$ cat config.mk
export PLATFORM = ihp-sg13g2
export DESIGN_NAME = layer_controller
export DESIGN_NICKNAME = d
export VERILOG_FILES = /design/src/rtl/layer_controller.sv
export SDC_FILE = /design/constraint.sdc
export NUM_CORES = 1
export LEC_CHECK = 0
export BUFFER_PORTS_ARGS = -buffer_cell sg13g2_buf_2
export CORE_MARGIN = 20
export CORE_UTILIZATION = 40
export DETAILED_ROUTE_END_ITERATION = 12
export PLACE_DENSITY = 0.66
export SLEW_MARGIN = 40
export SYNTH_ARGS = -nofsm -noshare
export SYNTH_HDL_FRONTEND = slang
export SYNTH_SLANG_ARGS = --single-unit
$ cat constraint.sdc
create_clock -name clk -period 1.64 [get_ports clk]
set_input_delay 0.164 -clock clk [delete_from_list [all_inputs] [get_ports clk]]
set_output_delay 0.164 -clock clk [all_outputs]
set_load 0.02 [all_outputs]
$ cat src/rtl/layer_controller.sv
// Sequences one conv layer: per filter, load weights, then compute/write every output window.
// Optional per-filter pooling pass is built in when LAYER_CTRL_POOL_EN is defined.
module layer_controller #(
  parameter int FW = 4,
  parameter int SW = 5
) (
  input  logic          clk,
  input  logic          resetState,
  input  logic          startLayer,
  input  logic [FW-1:0] filterCount,
  input  logic [SW-1:0] outputSize,
  input  logic          dmaReadDone,
  input  logic          computeDone,
  input  logic          dmaWriteDone,
  input  logic          poolDone,
  output logic          loadFilter,
  output logic          startCompute,
  output logic          writeResult,
  output logic          startPool,
  output logic [FW-1:0] filterIdx,
  output logic [SW-1:0] rowIdx,
  output logic [SW-1:0] colIdx,
  output logic          busy,
  output logic          layerFinish
);

`ifdef LAYER_CTRL_POOL_EN
  typedef enum logic [2:0] {IDLE, LOAD, COMPUTE, WRITE, POOL, DONE} state_t;
`else
  typedef enum logic [2:0] {IDLE, LOAD, COMPUTE, WRITE, DONE} state_t;
`endif

  state_t        state_q, state_d;
  logic [FW-1:0] fcnt_q, fcnt_d, filt_q, filt_d;
  logic [SW-1:0] size_q, size_d, row_q, row_d, col_q, col_d;
  logic          load_q, comp_q, write_q, busy_q, fin_q;
  logic          last_col, last_row, last_filt;

  assign last_col  = (col_q == size_q - SW'(1));
  assign last_row  = (row_q == size_q - SW'(1));
  assign last_filt = (filt_q == fcnt_q - FW'(1));

  always_comb begin
    state_d = state_q;
    fcnt_d  = fcnt_q;
    size_d  = size_q;
    filt_d  = filt_q;
    row_d   = row_q;
    col_d   = col_q;
    case (state_q)
      IDLE: begin
        if (startLayer) begin
          fcnt_d  = filterCount;
          size_d  = outputSize;
          filt_d  = '0;
          row_d   = '0;
          col_d   = '0;
          state_d = (filterCount == '0 || outputSize == '0) ? DONE : LOAD;
        end
      end
      LOAD:    if (dmaReadDone) state_d = COMPUTE;
      COMPUTE: if (computeDone) state_d = WRITE;
      WRITE: begin
        if (dmaWriteDone) begin
          state_d = COMPUTE;
          if (!last_col) begin
            col_d = col_q + SW'(1);
          end else begin
            col_d = '0;
            if (!last_row) begin
              row_d = row_q + SW'(1);
            end else begin
              row_d = '0;
`ifdef LAYER_CTRL_POOL_EN
              state_d = POOL;
`else
              if (last_filt) begin
                state_d = DONE;
              end else begin
                filt_d  = filt_q + FW'(1);
                state_d = LOAD;
              end
`endif
            end
          end
        end
      end
`ifdef LAYER_CTRL_POOL_EN
      POOL: begin
        if (poolDone) begin
          if (last_filt) begin
            state_d = DONE;
          end else begin
            filt_d  = filt_q + FW'(1);
            state_d = LOAD;
          end
        end
      end
`endif
      DONE:    state_d = IDLE;
      default: state_d = IDLE;
    endcase
  end

  // Request outputs are registered from the next state so they are glitch-free Moore flops.
  always_ff @(posedge clk or posedge resetState) begin
    if (resetState) begin
      state_q <= IDLE;
      fcnt_q  <= '0;
      size_q  <= '0;
      filt_q  <= '0;
      row_q   <= '0;
      col_q   <= '0;
      load_q  <= 1'b0;
      comp_q  <= 1'b0;
      write_q <= 1'b0;
      busy_q  <= 1'b0;
      fin_q   <= 1'b0;
    end else begin
      state_q <= state_d;
      fcnt_q  <= fcnt_d;
      size_q  <= size_d;
      filt_q  <= filt_d;
      row_q   <= row_d;
      col_q   <= col_d;
      load_q  <= (state_d == LOAD);
      comp_q  <= (state_d == COMPUTE);
      write_q <= (state_d == WRITE);
      busy_q  <= (state_d != IDLE);
      fin_q   <= (state_d == DONE);
    end
  end

`ifdef LAYER_CTRL_POOL_EN
  logic pool_q;
  always_ff @(posedge clk or posedge resetState) begin
    if (resetState) pool_q <= 1'b0;
    else            pool_q <= (state_d == POOL);
  end
  assign startPool = pool_q;
`else
  logic unused_pool_done;
  assign unused_pool_done = poolDone;
  assign startPool        = 1'b0;
`endif

  assign loadFilter   = load_q;
  assign startCompute = comp_q;
  assign writeResult  = write_q;
  assign busy         = busy_q;
  assign layerFinish  = fin_q;
  assign filterIdx    = filt_q;
  assign rowIdx       = row_q;
  assign colIdx       = col_q;

endmodule

==> out/summary.md <==
The clock arrives with 0.00677 ns of skew. The overall die width works out to 134 um. The path class of the tightest hold or removal check is input pin to flip-flop. The signal on the critical path passes through buf_1 -> nor2b_1 -> mux2_1 -> a221oi_1 -> a221oi_1 -> buf_2 -> buf_1 -> o21ai_1 -> a21o_1. Across the run, the number of max-cap violations was 0. The switching share of power was 33.2%. Of all nets on the critical path, the largest fanout is 7. The insertion delay to the later sink of the worst-skew pair is 0.23 ns, and the CTS clock-pin slew for the worst setup and hold paths is 0.04 ns. Before antenna repair, the detailed router went through 4 iterations. In this run the cell area measured after placement is 0.00379 mm^2.

The tools report the start point of the worst hold path as startLayer. The flow inserted 0 tap cells. The run finished with clean final reports. The number of register bits inferred by synthesis is 30, and the logic gate share of total power is 36.1%. The worst slack at placement came out at 0.0574 ns. The total overflow left after global routing is 0.

The tools report the cell-internal power as 1.99 mW. Adding up every negative setup slack in the final design gives 0 ns. The post-route netlist has 17.0% of its cells at a drive strength greater than 1. The worst register-to-register path has a depth of 9.

Cells fill 46.7% of the core in the end. The first global-routing pass estimated 10700 um of wire. The iteration-0 DRC count of the detailed router was 61.

The kind of cell with the highest combined delay along the critical path is compound AO/OA/AOI/OAI gates. Dividing total power by cell area gives a power density of 752 mW/mm^2. The H-tree was split into 3 levels. Number of input and output port buffers inserted: 33. Max-fanout violation count: 0.

The initialized floorplan defines 24 standard-cell rows. The routed length per instance is 23.8 um, and the post-synthesis sequential area ratio is 41.9%. The library cells used most frequently in the layout, excluding fill and tap cells, are 35 x sg13g2_buf_2, 30 x sg13g2_dfrbpq_1, 18 x sg13g2_nand2_1, 18 x sg13g2_buf_1. The via count of the first global-routing pass is 1764, and the number of hold-repair buffers added at the cts stage is 0. The netlist uses 32 different library cells.

The run gives 41.5% as the effective utilization at floorplan. The number of buffers and inverters on the critical path is 3. STA classifies the critical path endpoint as a flip-flop. The number of nets in the synthesized netlist is 240.

In the finished design, the share of the clock period the worst path needs comes to 89.9%. Summed over all nets, the switching power comes to 0.985 mW. Pin placement for this block handled 36 I/O pins. The total wire length is 6590 um, and the count of nets after finishing is 293. The overall die height works out to 134 um. For this block, the via count after detailed routing is 1718. The root cell of the clock tree is sg13g2_buf_4. Summing all non-filler instances in the final layout gives an area of 0.00395 mm^2. The tools report the final count of hold timing violations as 0. Leaving out fill and tap cells, the most frequent cell in the layout is sg13g2_buf_2.

Routability-driven placement finished with a final weighted congestion of 0.488. The initial antenna violation count came out at 0. Derived from the worst setup path, the maximum achievable clock frequency is 679 MHz. In the routed layout, each cell is associated on average with a via count of 6.20.

In this design, the stage delay of the slowest critical-path cell is 0.27 ns. The worst hold path passes through 3 cells. The design draws 2.97 mW.

For this design, the sink count on the clock tree is 30. TritonCTS built the clock tree. The total leakage power is 299 nW, and the measured slew at the worst slew-check pin is 0.347 ns. The logs give 1 for the warning count from the yosys run and 0 for the final number of setup-violating endpoints. Registers are responsible for 50.9% of the overall power. The total routing usage reported by global routing is 5.48%. Placeable core region: 0.00845 mm^2. The tools report the synthesized cell area as 0.00351 mm^2. Synthesized instance count: 224. Slowest cell on the critical path: sg13g2_a221oi_1. The repair_antennas step left the layout with diodes totalling 0.

The mean instance size in the synthesized netlist is 15.7 um^2. The layout-stage area growth over the synthesis result was 12.5%; the clock network fraction of total power was 13.0%. The worst hold path terminates at busy.

In this run, CTS created clock tree buffers numbering 9. In this run the critical register-to-register path is launched from size_q[0]. The minimum clock period works out to 1.47 ns. The normalized max-slew margin is 86.1%. Setup slack closes at 0.166 ns.

By startpoint and endpoint, the worst setup path is classified as flip-flop to flip-flop. Final-report max-slew violation count: 0. The worst register-to-register path ends at rowIdx[1]. The critical path data required time was 1.75 ns; the maximum count of clock buffers along a single path was 2. The predominant post-synthesis flop cell is sg13g2_dfrbpq_1. Die area: 0.0179 mm^2.

STA puts the critical path data arrival time at 1.58 ns. The worst setup path is launched from a flip-flop. The run gives 0 as the residual antenna-violating net count after detailed routing. Detailed placement finished with a half-perimeter wire length of 5120 um. The remaining routing DRC violations was 0. Entering global routing, the biggest net connects 9 pins.

Setup slack on the worst reg-to-reg path comes out at 0.17 ns. The worst supply voltage drop on vdd came out at 4090 uV.
cell type report:
cell class,count,area [um^2]
fillers,511,4500
multi-input cells,168,1810
flip-flops and latches,30,1470
repair buffers,53,448
clock buffers,9,131
inverters,14,76.2
clock inverters,2,10.9
tie cells,1,7.26
worst max path at each step:
stage | end | startpoint | slack, ns | cells past startpoint
floorplan | rowIdx[1] | colIdx[2] | 0.28 | 7
global placement | rowIdx[0] | size_q[0] | 0.10 | 8
detailed placement | rowIdx[0] | size_q[0] | 0.06 | 8
CTS | rowIdx[0] | size_q[0] | 0.05 | 8
global route | rowIdx[1] | size_q[0] | -0.003 | 9
finish | rowIdx[1] | size_q[0] | 0.17 | 9
routing by layer:
layer   up-vias  share of wire [%]  routed length [um]  track usage (%)
Metal5        -                  0                   0                0
Metal4        0                2.2                 142           0.0537
Metal3       22                 46                3020             8.77
Metal2      767                 52                3420             13.7
Metal1      929                  -                   -                -
synth_stat cells, types with 4 or more instances:
cell / number / share of area, %
sg13g2_mux2_1: 11 / 5.7
sg13g2_a21o_1: 10 / 3.6
sg13g2_nand3_1: 8 / 2.1
sg13g2_and2_1: 10 / 2.6
sg13g2_a21oi_1: 11 / 2.8
sg13g2_nor2b_1: 6 / 1.6
sg13g2_o21ai_1: 17 / 4.4
sg13g2_nand3b_1: 4 / 1.4
sg13g2_xnor2_1: 6 / 2.5
sg13g2_or2_1: 4 / 1.0
sg13g2_buf_1: 6 / 1.2
sg13g2_nand4_1: 12 / 3.7
sg13g2_nor4_1: 6 / 1.9
sg13g2_or4_1: 5 / 2.1
sg13g2_nor2_1: 17 / 3.5
sg13g2_dfrbpq_1: 30 / 42
sg13g2_inv_1: 14 / 2.2
sg13g2_nand2_1: 18 / 3.7
flip-flops by register name, indices dropped and copies added (netlist names):
signal / count
rowIdx: 5
fcnt_q: 4
busy: 1
filterIdx: 4
colIdx: 5
startCompute: 1
state_q: 2
layerFinish: 1
loadFilter: 1
size_q: 5
writeResult: 1
per-stage QoR:
step	hold slack, ns	std cells
finish	0.112	277
global route	0.0944	277
CTS	0.102	275
detailed placement	0.315	264
global placement	0.311	264
floorplan	0.267	224
cell families after synthesis:
family | after synthesis | synth area share (%)
flip-flops | 30 | 41.9
other | 1 | 0.207
buffers and inverters | 25 | 6.46
multiplexers | 11 | 5.69
AO/OA/AOI/OAI | 44 | 13.0
AND/OR/NAND/NOR | 105 | 29.4
XOR/XNOR | 8 | 3.31
repair_timing:
action,CTS,global route
setup buffers,0,2
setup endpoints to repair,0,8
resized for setup,0,1
power groups by stage:
stage	Clock, mW	Sequential, mW	Combinational, mW
after floorplan	0	1.53	0.812
after global placement	0	1.52	1.05
after detailed placement	0	1.53	1.06
after CTS	0.398	1.52	1.07
after global routing	0.423	1.55	1.20
final	0.385	1.51	1.07
worst register-to-register path, delay by kind of cell (launching register included):
kind	cells	stage delay (ns)
AND/OR/NAND/NOR	1	0.07
flip-flops	1	0.24
AO/OA/AOI/OAI	4	0.57
buffers and inverters	3	0.35
multiplexers	1	0.12
No activity file was read; power rests on OpenSTA's default activity.
